**config.mk**
```make
export PLATFORM = ihp-sg13g2
export DESIGN_NAME = add_core_flat
export DESIGN_NICKNAME = d
export VERILOG_FILES = /design/src/rtl/add_core_pkg.sv /design/src/rtl/add_core_if.sv /design/src/rtl/add_core_cla4.sv /design/src/rtl/add_core.sv /design/src/flat_wrapper.sv
export SDC_FILE = /design/constraint.sdc
export NUM_CORES = 1
export LEC_CHECK = 0
export BUFFER_PORTS_ARGS = -buffer_cell sg13g2_buf_2
export CAP_MARGIN = 40
export CORE_UTILIZATION = 54
export CTS_CLUSTER_SIZE = 6
export DETAILED_ROUTE_END_ITERATION = 10
export PLACE_DENSITY = 0.87
export SYNTH_ARGS = -nofsm -noshare
export SYNTH_HDL_FRONTEND = slang
export SYNTH_SLANG_ARGS = --single-unit
```
**constraint.sdc**
```tcl
create_clock -name clk -period 2.2 [get_ports clk]
set_input_delay 0.11 -clock clk [delete_from_list [all_inputs] [get_ports clk]]
set_output_delay 0.11 -clock clk [all_outputs]
set_load 0.01 [all_outputs]
```
**src/rtl/add_core_pkg.sv**
```systemverilog
// Shared constants for the add_core adder: lookahead group width and the
// parameter legality check used at elaboration.
package add_core_pkg;

  localparam int GRP_W = 4;

  function automatic bit width_ok(input int w);
    return (w >= GRP_W) && ((w % GRP_W) == 0);
  endfunction

endpackage

```
**src/rtl/add_core_if.sv**
```systemverilog
// Operand/result bundle for add_core: operands and qualifier in, combinational
// and registered sums plus valid flag out.
interface add_core_if #(
  parameter int WIDTH = 16
);

  logic [WIDTH-1:0] A;
  logic [WIDTH-1:0] B;
  logic             in_valid;
  logic [WIDTH:0]   Sum;
  logic [WIDTH:0]   sum_q;
  logic             out_valid;

  modport master (
    output A, B, in_valid,
    input  Sum, sum_q, out_valid
  );

  modport slave (
    input  A, B, in_valid,
    output Sum, sum_q, out_valid
  );

endinterface

```
**src/rtl/add_core_cla4.sv**
```systemverilog
// 4-bit carry-lookahead group: flattened internal carries plus group
// generate/propagate for a possible second lookahead level.
module cla4
  import add_core_pkg::*;
(
  input  logic [GRP_W-1:0] a,
  input  logic [GRP_W-1:0] b,
  input  logic             cin,
  output logic [GRP_W-1:0] s,
  output logic             cout,
  output logic             gg,
  output logic             gp
);

  logic [GRP_W-1:0] g;
  logic [GRP_W-1:0] p;
  logic [GRP_W:0]   c;

  assign g = a & b;
  assign p = a ^ b;

  // Every carry is expanded to a two-level sum of products of g, p and cin.
  assign c[0] = cin;
  assign c[1] = g[0] | (p[0] & cin);
  assign c[2] = g[1] | (p[1] & g[0]) | (p[1] & p[0] & cin);
  assign c[3] = g[2] | (p[2] & g[1]) | (p[2] & p[1] & g[0])
              | (p[2] & p[1] & p[0] & cin);
  assign c[4] = g[3] | (p[3] & g[2]) | (p[3] & p[2] & g[1])
              | (p[3] & p[2] & p[1] & g[0])
              | (p[3] & p[2] & p[1] & p[0] & cin);

  assign s    = p ^ c[GRP_W-1:0];
  assign cout = c[4];
  assign gg   = g[3] | (p[3] & g[2]) | (p[3] & p[2] & g[1])
              | (p[3] & p[2] & p[1] & g[0]);
  assign gp   = &p;

endmodule

```
**src/rtl/add_core.sv**
```systemverilog
// Unsigned WIDTH-bit adder with carry-out: rippled chain of 4-bit CLA groups,
// combinational result plus a one-cycle registered copy with valid flag.
module add_core
  import add_core_pkg::*;
#(
  parameter int WIDTH = 16
) (
  input  logic        clk,
  input  logic        rst_n,
  add_core_if.slave   bus
);

  localparam int NGRP = WIDTH / GRP_W;

  if (!width_ok(WIDTH)) begin : g_width_check
    $error("add_core: WIDTH must be a multiple of 4 and at least 4");
  end

  logic [NGRP:0]    carry;
  logic [WIDTH-1:0] sum_bits;
  logic [WIDTH:0]   comb_sum;
  // Group G/P are not consumed yet; kept for a future two-level lookahead.
  logic [NGRP-1:0]  gg_unused;
  logic [NGRP-1:0]  gp_unused;

  assign carry[0] = 1'b0;

  for (genvar gi = 0; gi < NGRP; gi++) begin : g_grp
    cla4 u_cla4 (
      .a    (bus.A[gi*GRP_W +: GRP_W]),
      .b    (bus.B[gi*GRP_W +: GRP_W]),
      .cin  (carry[gi]),
      .s    (sum_bits[gi*GRP_W +: GRP_W]),
      .cout (carry[gi+1]),
      .gg   (gg_unused[gi]),
      .gp   (gp_unused[gi])
    );
  end

  assign comb_sum = {carry[NGRP], sum_bits};
  assign bus.Sum  = comb_sum;

  logic [WIDTH:0] sum_d;
  logic [WIDTH:0] sum_q;
  logic           out_valid_d;
  logic           out_valid_q;

  // Idle cycles hold the last result but drop the valid flag.
  always_comb begin
    sum_d       = sum_q;
    out_valid_d = 1'b0;
    if (bus.in_valid) begin
      sum_d       = comb_sum;
      out_valid_d = 1'b1;
    end
  end

  always_ff @(posedge clk or negedge rst_n) begin
    if (!rst_n) begin
      sum_q       <= '0;
      out_valid_q <= 1'b0;
    end else begin
      sum_q       <= sum_d;
      out_valid_q <= out_valid_d;
    end
  end

  assign bus.sum_q     = sum_q;
  assign bus.out_valid = out_valid_q;

endmodule

```
**src/flat_wrapper.sv**
```systemverilog
// flat-port wrapper written by rule: the top's interface ports become plain ports
module add_core_flat import add_core_pkg::*;
#(
  parameter int WIDTH = 16
)
  (clk, rst_n, bus_A, bus_B, bus_in_valid, bus_Sum, bus_sum_q, bus_out_valid);
  add_core_if #(.WIDTH(WIDTH)) bus_i ();
  input  logic clk;
  input  logic rst_n;
  input wire logic [$bits(bus_i.A)-1:0] bus_A;
  input wire logic [$bits(bus_i.B)-1:0] bus_B;
  input wire logic [$bits(bus_i.in_valid)-1:0] bus_in_valid;
  output wire logic [$bits(bus_i.Sum)-1:0] bus_Sum;
  output wire logic [$bits(bus_i.sum_q)-1:0] bus_sum_q;
  output wire logic [$bits(bus_i.out_valid)-1:0] bus_out_valid;
  assign bus_i.A = bus_A;
  assign bus_i.B = bus_B;
  assign bus_i.in_valid = bus_in_valid;
  assign bus_Sum = bus_i.Sum;
  assign bus_sum_q = bus_i.sum_q;
  assign bus_out_valid = bus_i.out_valid;
  add_core #(.WIDTH(WIDTH)) u_core (.clk(clk), .rst_n(rst_n), .bus(bus_i));
endmodule
```
# Yosys cells after proc, flatten, opt, wreduce, memory -nomap -nowiden
# Index checks and enable logic that the tools add are counted.
classes:
  mux: 1
  n_bitwise: 105
ops:
  columns: ["op", "count"]
  rows:
  - ["$and A1 B1 Y1", 57]
  - ["$or A1 B1 Y1", 36]
  - ["$xor A4 B4 Y4", 8]
  - ["$and A4 B4 Y4", 4]
  - ["$mux W1", 1]
word_totals:
  register_bits: 18
  output_inout_bits: 35
  elab_cells: 108

# Depth between registers and ports, before layout
# Gate-level depths: netlist of the first run.
logic_depth:
  depth_word: 12
  depth_mapped: 9
  ltp_nobuf: 8

# Modules after synthesis
# A second synthesis of the first run with hierarchy kept.
hier_totals:
  hier_cells: 195
  area_unflattened_um2: 2875.5
by_module_without_submodules:
  columns: ["module", "instances", "cells_each", "area_per_inst_um2", "seq_area_each_um2"]
  rows:
  - ["cla4", 4, 39, 391.8, 0.0]
  - ["add_core", 1, 39, 1308.2, 881.8]

# Worst setup path after synthesis of the first run
# OpenSTA, ideal clock, no wires.
synth_path:
  kind: "input to register"
  from: "input port bus_B[0]"
  to: "register u_core.sum_q[10], in the netlist u_core.bus.sum_q[10]"
  setup_time_ps: 120
  arrival_time_ps: 1359
  required_time_ps: 2080
  path_slack_ps: 721
  path_stages: 8
  path_buffers: 0
  path_cell_list: "nand3_1 > a221oi_1 > nor2_2 > a221oi_1 > and2_1 > a221oi_1 > nor4_2 > mux2_1"
synth_between:
  elab_chain_cells: 8
synth_lines:
  columns: ["item", "line_no", "text"]
  rows:
  - ["start, declared", "flat_wrapper.sv:11", "input wire logic [$bits(bus_i.B)-1:0] bus_B;"]
  - ["$and A4 B4 Y4", "add_core_cla4.sv:19", "assign g = a & b;"]
  - ["$and A1 B1 Y1", null, null]
  - ["$or A1 B1 Y1", null, null]
  - ["$and A1 B1 Y1", "add_core_cla4.sv:30", "| (p[3] & p[2] & p[1] & p[0] & cin);"]
  - ["$or A1 B1 Y1", "add_core_cla4.sv:30", null]
  - ["$and A1 B1 Y1", "add_core_cla4.sv:25", "assign c[2] = g[1] | (p[1] & g[0]) | (p[1] & p[0] & cin);"]
  - ["$or A1 B1 Y1", "add_core_cla4.sv:25", null]
  - ["$xor A4 B4 Y4", "add_core_cla4.sv:32", "assign s = p ^ c[GRP_W-1:0];"]
  - ["named net bus_Sum[10]", "flat_wrapper.sv:13", "output wire logic [$bits(bus_i.Sum)-1:0] bus_Sum;"]
  - ["end signal, assigned", "add_core.sv:63", "sum_q <= sum_d;"]
  - ["end, declared", "add_core.sv:44", "logic [WIDTH:0] sum_q;"]
# The timed path passes the listed nets, and every way through them passes these cells.
# A chain may end at the register's enable or synchronous reset.

# Final worst setup path of the first run
layout_path:
  from: "input port bus_B[0]"
  to: "output port bus_Sum[10]"
layout_between:
  elab_chain_cells: 8
layout_lines:
  columns: ["item", "line_no"]
  rows:
  - ["$and A4 B4 Y4", "add_core_cla4.sv:19"]
  - ["$and A1 B1 Y1", null]
  - ["$or A1 B1 Y1", null]
  - ["$and A1 B1 Y1", "add_core_cla4.sv:30"]
  - ["$or A1 B1 Y1", "add_core_cla4.sv:30"]
  - ["$and A1 B1 Y1", "add_core_cla4.sv:25"]
  - ["$or A1 B1 Y1", "add_core_cla4.sv:25"]
  - ["$xor A4 B4 Y4", "add_core_cla4.sv:32"]
  - ["end, declared", "flat_wrapper.sv:13"]
# No other way between the ends.

==> results of run 1 <==
per-stage QoR:
step,area (sq um),worst slack [ns],utilization (%),hold WS (ns)
after floorplan,2750,0.721,-,0.142
after global placement,3370,0.491,69.7,0.238
after detailed placement,3370,0.454,69.7,0.249
after CTS,3450,0.461,71.4,0.0583
after global routing,3450,0.322,71.4,0.0564
final,3450,0.470,71.4,0.0615
critical path: stages:
cell	delay [ns]
buf_2	0.07
nand3_1	0.11
a221oi_1	0.30
nor2_2	0.13
a221oi_1	0.34
and2_1	0.16
a221oi_1	0.08
nor4_2	0.19
buf_2	0.13
cell type report:
cell class | count | area share (%)
sequential | 18 | 25.6
clock inverter | 2 | 0.315
multi-input combinational | 157 | 52.1
clock buffer | 5 | 2.10
timing repair buffer | 74 | 19.2
inverter | 5 | 0.789
state kept, by name, summed over array words and instances, names as in the netlist:
register,count
u_core.bus.out_valid,1
u_core.bus.sum_q,17
synth_stat cells, types with 6 or more instances:
| master | instances | share of area, % |
|---|---|---|
| and2_1 | 9 | 3.0 |
| o21ai_1 | 13 | 4.3 |
| nor2_1 | 11 | 2.9 |
| xnor2_1 | 19 | 10 |
| dfrbpq_1 | 18 | 32 |
| nand2_1 | 18 | 4.8 |
| a221oi_1 | 9 | 4.8 |
| buf_1 | 6 | 1.6 |
| a21oi_1 | 8 | 2.6 |
| nand3_1 | 6 | 2.0 |
| mux2_1 | 16 | 11 |
| a21o_1 | 6 | 2.8 |
| xor2_1 | 11 | 5.8 |
path summary, 6_finish.rpt:
kind	cells after the start	endpoint	slack, ns
setup reg to reg	2	u_core.bus.sum_q[11]	1.75
min in group asynchronous	1	u_core.bus.sum_q[12]	0.14
hold / removal	1	u_core.bus.out_valid	0.06
setup / recovery	9	bus_Sum[10]	0.47
hold reg to reg	1	u_core.bus.sum_q[1]	0.32
max in group asynchronous	3	u_core.bus.out_valid	1.55
layer usage:
metal,routed length (um),vias up,track usage [%]
Metal5,0,-,0
Metal4,72,0,0
Metal1,-,824,-
Metal3,2420,11,10.5
Metal2,3450,624,19.1
cells by family (layout without fill, tap and decap cells):
kind of cell / after synthesis / count (layout)
mux: 16 / 16
buf+inv: 11 / 86
compound gates: 41 / 41
simple gates: 70 / 70
xor+xnor: 30 / 30
flops: 18 / 18
report_power, final:
group / switching, W / internal [W]
logic: 0.000181 / 0.000182
registers: 0.0000250 / 0.000534
clock network: 0.0000720 / 0.0000861
total: 0.000278 / 0.000803
==> metrics.md, run 1 <==
| Metric | Value |
|---|---|
| Status | `finished, final reports clean` |
| Synthesized net count | `~220` |
| Sum of negative setup slack | `0 ns` |
| Max-fanout violation count | `0` |
| H-tree depth | `2` |
| CTS sink cnt | `18` |
| Crit path from | `bus_B[0]` |
| Total Routing Usage GR | `~7.1%` |
| Number of global-route vias before repair | `1,483` |
| Share of cells above drive strength 1 | `about 29%` |
| Final hold viol count | `0` |
| Worst-path clk slew | `about 0.040 ns` |
| Setup Fix Bufs, Post-CTS | `0` |
| Post-detail-place hpwl | `between 5000 and 6000 um` |
| Antenna violations before repair | `0` |
| Max Cap Viol | `0` |
| Placed cell count | `254` |
| Library cells used by synthesis | `24` |
| Worst Setup End Kind | `output port` |
| Most frequent cells in the layout | `buf_2, xnor2_1, nand2_1, dfrbpq_1, mux2_1` |
| Final setup viols | `0` |
| Cell Area, Synth | `between 2000 and 3000 sq um` |
| Clock Skews | `0 ns` |
| TritonRoute pass-1 iters | `4` |
| Drt via density | `roughly 5.6` |
| IO buf count | `a little under 70` |
| Cts bufs inserted | `5` |
| Core Box Area | `4830 sq um` |
| Synthesized-area fraction occupied by and/or/nand/nor cells | `22.5%` |
| Cell Rows | `18` |
| Synthesized area per cell | `around 15 sq um` |
| Layout area overhead | `25.5%` |
| Die area | `approximately 11,000 sq um` |
| Largest net degree at the start of global routing | `9` |
| Worst Tran Pin Value | `around 0.35 ns` |
| Clock Path Buffers | `2` |
| Largest family of logic cells by synthesized area | `simple AND/OR/NAND/NOR gates` |
| Routed WL | `between 5000 and 6000 um` |
| Cell Pwr Density | `approximately 310 nW/um^2` |
| Grt total ovfl | `0` |
| CP max FO | `6` |
| Tap cells | `0` |
| Leak pwr | `106 nW` |
| Compound-gate portion of the synthesized area | `16.4%` |
| Relative slew slack | `a little under nine tenths` |
| Slew Limit Fails | `0` |
| Unrepaired setup endpoints after global routing | `false` |
| Synth Instances | `between 150 and 200` |
| Layout Nets | `slightly below 300` |
| CTS tree | `built` |
| Worst vdd ir | `1820 uV` |
| DR vias | `~1,500` |
| ANT nets after route | `0` |
| Initial core utilization | `56.9%` |
| WL/cell | `approximately 23 um` |
| Placer's final routability congestion estimate | `0.496` |
| Crit path DAT | `1.62 ns` |
| Required @ worst endpoint | `around 2.1 ns` |
| Root Driver | `buf_4` |
| Overall power | `approximately 0.0011 W` |
| Post-CTS Resized | `0` |
| Fillers | `between 200 and 250` |
| Critical path type | `in2out` |
| Post-synthesis sequential area ratio | `32.1%` |
| Reg area | `882 sq um` |
| Xor/xnor share of the synthesized area | `between 10% and 20%` |
| Hold-fix buffers, CTS | `0` |
| Final Critical Period | `between 1.5 and 2 ns` |
| Top-level port count | `70` |
| Multiplexer share of the synthesized area | `a little over a tenth` |
| DRC Markers | `0` |
| First-pass GRT wire length | `8960 um` |
| Die Ht | `about 110 um` |
| FF+latch count, synth | `18` |
| Inserted Diodes | `0` |
| Hold Path Origin | `bus_in_valid` |
| Worst-Skew Late Latency | `between 0.15 and 0.2 ns` |
| Initial DRC count | `between 60 and 70` |
| Reg-to-Reg Start | `u_core.bus.sum_q[11]` |
| Area of the multi-input gates | `between 1500 and 2000 sq um` |
| Ys flop type | `dfrbpq_1` |
| Critical Path Start Type | `primary input` |
| Yosys warning total | `1` |
| Cell Count, Final, Fillers Out | `about 260` |
| Die width | `about 110 um` |
| Fin crit share | `around four fifths` |
| Min-Delay Path Class | `in2reg` |
| FMAX | `between 500 and 600 MHz` |
| Most common cell after layout, fill and taps aside | `buf_2` |
No activity file was read; power rests on OpenSTA's default activity.
==> run 2, diff against run 1 <==
--- a/config.mk
+++ b/config.mk
@@ -7,10 +7,10 @@
 export LEC_CHECK = 0
 export BUFFER_PORTS_ARGS = -buffer_cell sg13g2_buf_2
 export CAP_MARGIN = 40
-export CORE_UTILIZATION = 54
+export CORE_UTILIZATION = 46
 export CTS_CLUSTER_SIZE = 6
 export DETAILED_ROUTE_END_ITERATION = 10
-export PLACE_DENSITY = 0.87
+export PLACE_DENSITY = 0.78
 export SYNTH_ARGS = -nofsm -noshare
 export SYNTH_HDL_FRONTEND = slang
 export SYNTH_SLANG_ARGS = --single-unit
==> constraint.sdc (replaced) <==
create_clock -name clk -period 1.5 [get_ports clk]
set_input_delay 0.075 -clock clk [delete_from_list [all_inputs] [get_ports clk]]
set_output_delay 0.075 -clock clk [all_outputs]
set_load 0.01 [all_outputs]
==> run 2 against run 1 <==
  * Setup slack worse by 0.35 ns
  * Sequential share of layout area is 2.5 points lower
  * Flip-flop and latch count stayed put
  * Largest cell class unchanged
==> metrics.md, run 2 (same netlist as run 1, synthesis figures left out) <==
| Metric | Value |
|---|---|
| Status | `finished, final reports clean` |
| Share of cells above drive strength 1 | `28.6% (-0.50 points)` |
| Initial DRC count | `69 (+3.0%)` |
| IO buf count | `69 (unchanged)` |
| GR Util Metal3 | `10.1% (-0.40 points)` |
| CP max FO | `6 (unchanged)` |
| Top-level port count | `70 (unchanged)` |
| Critical Path Start Type | `primary input` |
| Layout area overhead | `39.1%` |
| H-tree depth | `2 (unchanged)` |
| Routed WL | `6310 um (+6.1%)` |
| Metal4 Use GR | `0% (unchanged)` |
| Final hold viol count | `0 (unchanged)` |
| Metal2 Resource Use GR | `18.3% (-0.80 points)` |
| Required @ worst endpoint | `1.42 ns (-0.67 ns)` |
| Tap cells | `0 (unchanged)` |
| Slew Limit Fails | `0 (unchanged)` |
| Min-Delay Path Class | `in2async` |
| Placer's final routability congestion estimate | `0.503 (+1.4%)` |
| Worst-path clk slew | `0.04 ns (about the same)` |
| Crit path max-delay cell type | `a221oi_1` |
| Inserted Diodes | `0 (unchanged)` |
| Clock Skews | `0 ns (unchanged)` |
| Most frequent cells in the layout | `buf_2, buf_1, xnor2_1, nand2_1, dfrbpq_1` |
| Unrepaired setup endpoints after global routing | `true` |
| Reg2reg end | `u_core.bus.sum_q[10]` |
| Worst path most repeated cell | `buf_2` |
| Largest Register | `u_core.bus.sum_q` |
| FMAX | `723 MHz` |
| Max Cap Viol | `0 (unchanged)` |
| Worst vdd ir | `3040 uV (+67%)` |
| Post-Route Utilization | `65.9% (-5.5 points)` |
| Fin crit share | `between 90 and 100%` |
| Most common cell after layout, fill and taps aside | `buf_2` |
| Total Routing Usage GR | `6.84% (-0.30 points)` |
| WL/cell | `22.3 um (-2.1%)` |
| Cell Pwr Density | `429 nW/um^2 (+37%)` |
| Die area | `12,600 sq um (+12%)` |
| First-pass GRT wire length | `9680 um (+8.0%)` |
| CTS sink cnt | `18 (unchanged)` |
| Reg2reg path depth | `1 (-1)` |
| Cts bufs inserted | `5 (unchanged)` |
| Largest net degree at the start of global routing | `9 (unchanged)` |
| Cell Rows | `20 (+2)` |
| Worst Setup End Kind | `output port` |
| Worst reg-to-reg setup slack | `1.08 ns (-0.67 ns)` |
| Max-fanout violation count | `0 (unchanged)` |
| Crit path DAT | `1.31 ns (-0.31 ns)` |
| Critical path type | `in2out` |
| Die Ht | `112 um (+5.6%)` |
| Hold WS | `0.0726 ns (+0.0111 ns)` |
| Largest register FFs | `17 (unchanged)` |
| Root Driver | `buf_4` |
| Die width | `112 um (+5.6%)` |
| Leak pwr | `149 nW (+40%)` |
| Reg-to-Reg Start | `u_core.bus.sum_q[10]` |
| DRC Markers | `0 (unchanged)` |
| Drt via density | `5.71 (+2.2%)` |
| ANT nets after route | `0 (unchanged)` |
| Initial core utilization | `47.3% (-9.5 points)` |
| Core Box Area | `5810 sq um (+20%)` |
| Hold-fix buffers, CTS | `0 (unchanged)` |
| Worst-Skew Late Latency | `0.18 ns (about the same)` |
| CTS tree | `built` |
| Max stage delay on crit path | `0.15 ns (-0.19 ns)` |
| Final setup viols | `0 (unchanged)` |
| Family with the most delay on the worst path | `compound AO/OA/AOI/OAI gates` |
| Layout Nets | `318 (+7.4%)` |
| Final Critical Period | `roughly 1.4 ns` |
| Clock Path Buffers | `2 (unchanged)` |
| Number of global-route vias before repair | `1,623 (+9.4%)` |
| Post-detail-place hpwl | `5200 um (+3.0%)` |
| Most used routing layer | `Metal2` |
| Grt total ovfl | `0 (unchanged)` |
| Relative slew slack | `90.5% (+4.6 points)` |
| Worst path buffer plus inverter count | `4 (+2)` |
| Crit path cell chain | `buf_16, a22oi_1, o21ai_1, buf_2, a221oi_1, a221oi_1, buf_2, nand4_1, nand4_1, nor2_1, xor2_1, buf_2` |
| Worst Tran Pin Value | `0.238 ns (-0.115 ns)` |
| Antenna violations before repair | `0 (unchanged)` |
| TritonRoute pass-1 iters | `4 (unchanged)` |
| DR vias | `1,616 (+11%)` |
[run 2: changes by cell type in the layout (fill, tap and decap cells not counted)]
cell,before,now
buf_16,0,4
nor3_1,4,3
nor3_2,0,1
buf_4,5,7
buf_1,5,23
buf_2,69,64
buf_8,0,3
[run 2: worst max-delay path by stage]
stage | startpoint | cells after the start | slack (ns) | endpoint
final | bus_A[4] | 12 | 0.12 | bus_Sum[11]
after global routing | bus_B[1] | 10 | -0.03 | bus_Sum[16]
after CTS | bus_B[4] | 10 | 0.003 | bus_Sum[16]
after detailed placement | bus_B[4] | 10 | -0.04 | u_core.bus.sum_q[16]
after global placement | bus_B[4] | 10 | 0.006 | u_core.bus.sum_q[16]
after floorplan | bus_B[0] | 8 | 0.06 | u_core.bus.sum_q[10]
[run 2: timing repair]
item / CTS / global route
setup buffers: 0 / 12
setup endpoints to repair: 1 / 10
pin swaps: 1 / 19
resized for setup: 0 / 15
[run 2: power breakdown]
group	total, W	internal, W	switching, W
registers	0.000820	0.000784	0.0000360
clock network	0.000237	0.000126	0.000110
logic	0.000585	0.000312	0.000273
[run 2: through the flow]
step / setup TNS [ns] / cells / instance area [sq um] / total power (W) / worst slack [ns]
5_1_grt: -0.0596 / 283 / 3820 / 0.00174 / -0.0347
6_report: 0 / 283 / 3820 / 0.00164 / 0.117
3_5_place_dp: -0.0618 / 265 / 3450 / 0.00138 / -0.0412
3_3_place_gp: 0 / 265 / 3450 / 0.00137 / 0.00593
2_1_floorplan: 0 / 186 / 2750 / 0.00110 / 0.0564
4_1_cts: 0 / 272 / 3530 / 0.00162 / 0.00299
[run 2: layout make-up]
class	count	area (sq um)
Clock inverter	2	10.9
Timing Repair Buffer	96	1030
Fill cell	314	1980
Sequential cell	18	882
Inverter	5	27.2
Multi-Input combinational cell	157	1800
Clock buffer	5	72.6
[run 2: per-layer routing]
metal	wire length (um)	share of wire (%)	vias up
Metal1	-	-	873
Metal2	3560	56	701
Metal3	2620	41	42
Metal4	133	2.1	0
Metal5	0	0	-
==> run 3, diff against run 2 <==
--- a/config.mk
+++ b/config.mk
@@ -7,10 +7,10 @@
 export LEC_CHECK = 0
 export BUFFER_PORTS_ARGS = -buffer_cell sg13g2_buf_2
 export CAP_MARGIN = 40
-export CORE_UTILIZATION = 46
+export CORE_UTILIZATION = 54
 export CTS_CLUSTER_SIZE = 6
 export DETAILED_ROUTE_END_ITERATION = 10
-export PLACE_DENSITY = 0.78
+export PLACE_DENSITY = 0.87
 export SYNTH_ARGS = -nofsm -noshare
 export SYNTH_HDL_FRONTEND = slang
 export SYNTH_SLANG_ARGS = --single-unit
==> constraint.sdc (replaced) <==
create_clock -name clk -period 1.7 [get_ports clk]
set_input_delay 0.085 -clock clk [delete_from_list [all_inputs] [get_ports clk]]
set_output_delay 0.085 -clock clk [all_outputs]
set_load 0.01 [all_outputs]
==> run 3 against run 2 <==
  * Flip-flop and latch count unchanged
  * Global-route usage grew 0.66 points
  * Hold slack lost 0.034 ns
  * First-iteration DRC count up 110%
  * Via count down 4.8%
  * Total power is 14% lower
  * Non-clock buffer count decreased by 15
  * Clock power decreased by 12%
  * Routed wire length shrank 2.4%
  * Critical path depth decreased by 1
  * Largest power group unchanged
  * Design area down 8.2%
==> metrics.md, run 3 (same netlist as run 1, synthesis figures left out) <==
| Metric | Value |
|---|---|
| Largest Register | `u_core.bus.sum_q` |
| CTS sink cnt | `18 (unchanged)` |
| Slew Limit Fails | `0 (unchanged)` |
| Cell Count, Final, Fillers Out | `268 (-5.3%)` |
| Worst-Skew Late Latency | `0.18 ns (about the same)` |
| Min-Delay Path Class | `in2reg` |
| Die width | `106 um (-5.3%)` |
| Status | `finished, final reports clean` |
| Worst reg-to-reg setup slack | `1.26 ns (+0.18 ns)` |
| FMAX | `approximately 650 MHz` |
| Fillers | `262 (-17%)` |
| Crit path DAT | `1.45 ns (+0.14 ns)` |
| Cell Pwr Density | `403 nW/um^2 (-6.2%)` |
| Top-level port count | `70 (unchanged)` |
| Worst Tran Pin Value | `0.249 ns (+0.0111 ns)` |
| Critical path type | `in2out` |
| Unrepaired setup endpoints after global routing | `false` |
| Final Critical Period | `1.54 ns` |
| Root Driver | `buf_4` |
| Placer's final routability congestion estimate | `0.495 (-1.5%)` |
| IO buf count | `69 (unchanged)` |
| WL/cell | `23.0 um (+3.1%)` |
| Layout area overhead | `27.8%` |
| Critical Path Start Type | `primary input` |
| Clock Path Buffers | `2 (unchanged)` |
| Required @ worst endpoint | `1.62 ns (+0.20 ns)` |
| Initial DRC count | `145 (+110%)` |
| Grt total ovfl | `0 (unchanged)` |
| Max-fanout violation count | `0 (unchanged)` |
| Clock Skews | `0 ns (unchanged)` |
| Die area | `11,300 sq um (-10%)` |
| Core Box Area | `4830 sq um (-17%)` |
| Antenna violations before repair | `0 (unchanged)` |
| Cts bufs inserted | `5 (unchanged)` |
| Final setup viols | `0 (unchanged)` |
| CTS tree | `built` |
| Worst Setup End Kind | `output port` |
| Worst-path clk slew | `0.04 ns (about the same)` |
| Most common cell after layout, fill and taps aside | `buf_2` |
| Fin crit share | `between 90% and 100%` |
| Hold-fix buffers, CTS | `0 (unchanged)` |
| Max Cap Viol | `0 (unchanged)` |
| First-pass GRT wire length | `9420 um (-2.8%)` |
| Cell Rows | `18 (-10%)` |
| Total Routing Usage GR | `7.50% (+0.66 points)` |
| CP max FO | `4 (-2)` |
| Leak pwr | `100 nW (-33%)` |
| Largest net degree at the start of global routing | `9 (unchanged)` |
| Sum of negative setup slack | `0 ns (unchanged)` |
| H-tree depth | `2 (unchanged)` |
| ANT nets after route | `0 (unchanged)` |
| Drt via density | `5.74 (+0.50%)` |
| Post-detail-place hpwl | `5140 um (-0.97%)` |
| Relative slew slack | `90.1% (-0.44 points)` |
| DRC Markers | `0 (unchanged)` |
| TritonRoute pass-1 iters | `4 (unchanged)` |
| Inserted Diodes | `0 (unchanged)` |
| DR vias | `1,538 (-4.8%)` |
| Tap cells | `0 (unchanged)` |
| Placed cell count | `258 (-2.6%)` |
| Number of global-route vias before repair | `1,547 (-4.7%)` |
| Largest register FFs | `17 (unchanged)` |
| Share of cells above drive strength 1 | `29.5% (+0.86 points)` |
| Layout Nets | `303 (-4.7%)` |
| Final hold viol count | `0 (unchanged)` |
| Routed WL | `6150 um (-2.4%)` |
| Initial core utilization | `56.9% (+9.5 points)` |
| Overall power | `0.00141 W (-14%)` |
| Most frequent cells in the layout | `buf_2, xnor2_1, nand2_1, dfrbpq_1, mux2_1` |
| Worst vdd ir | `2600 uV (-14%)` |
| Die Ht | `106 um (-5.3%)` |
==> run 3: cell count changes in the layout (fill, tap and decap cells not counted) <==
| cell | before | now |
|---|---|---|
| buf_2 | 64 | 71 |
| buf_8 | 3 | 0 |
| buf_4 | 7 | 5 |
| buf_16 | 4 | 0 |
| buf_1 | 23 | 10 |
==> run 3: timing repair <==
item	CTS	global route
endpoints found under the setup margin	0	6
resized for setup	0	1
hold endpoints to repair	0	0
setup buffers	0	3
==> run 3: per-layer routing <==
metal	vias to the layer above	track usage, %	wire [um]
Metal1	838	-	-
Metal2	665	20.6	3510
Metal3	35	10.6	2520
Metal4	0	0.0434	123
Metal5	-	0	0
==> run 3: final timing paths <==
kind,startpoint,to,depth (start not counted)
worst min register to register,u_core.bus.sum_q[8],u_core.bus.sum_q[8],1
worst max register to register,u_core.bus.sum_q[3],u_core.bus.sum_q[3],1
min in group asynchronous,rst_n,u_core.bus.sum_q[7],1
worst min-delay path,bus_in_valid,u_core.bus.out_valid,1
worst max-delay path,bus_B[0],bus_Sum[11],11
max in group asynchronous,rst_n,u_core.bus.sum_q[13],2
==> run 3: metrics by stage <==
step / setup WS, ns / cell area [sq um] / hold WS [ns] / utilization [%]
after global placement: 0.119 / 3400 / 0.224 / 70.3
after global routing: 0.0106 / 3510 / 0.0315 / 72.7
after CTS: 0.106 / 3480 / 0.0351 / 72.0
after detailed placement: 0.0862 / 3400 / 0.230 / 70.3
final: 0.163 / 3510 / 0.0382 / 72.7
after floorplan: 0.246 / 2750 / 0.117 / -
==> run 3: critical path: stages <==
cell and delay (ns):
buf_2 0.07, nand3_1 0.12, a221oi_1 0.27, nor2_2 0.09, a221oi_1 0.23, buf_1 0.15, nand4_1 0.09, nand4_1 0.10
nor2_1 0.05, xor2_1 0.10, buf_2 0.10
==> run 3: layout make-up <==
class                           count  area, sq um  area share [%]
Inverter                            5         27.2           0.775
Multi-Input combinational cell    157         1800            51.3
Timing Repair Buffer               81          717            20.4
Clock buffer                        5         72.6            2.07
Sequential cell                    18          882            25.1
Clock inverter                      2         10.9           0.310
==> run 3: power by group <==
part | switching, W | internal, W | total [W]
registers | 0.0000328 | 0.000691 | 0.000724
clock network | 0.0000975 | 0.000111 | 0.000209
logic | 0.000238 | 0.000243 | 0.000481
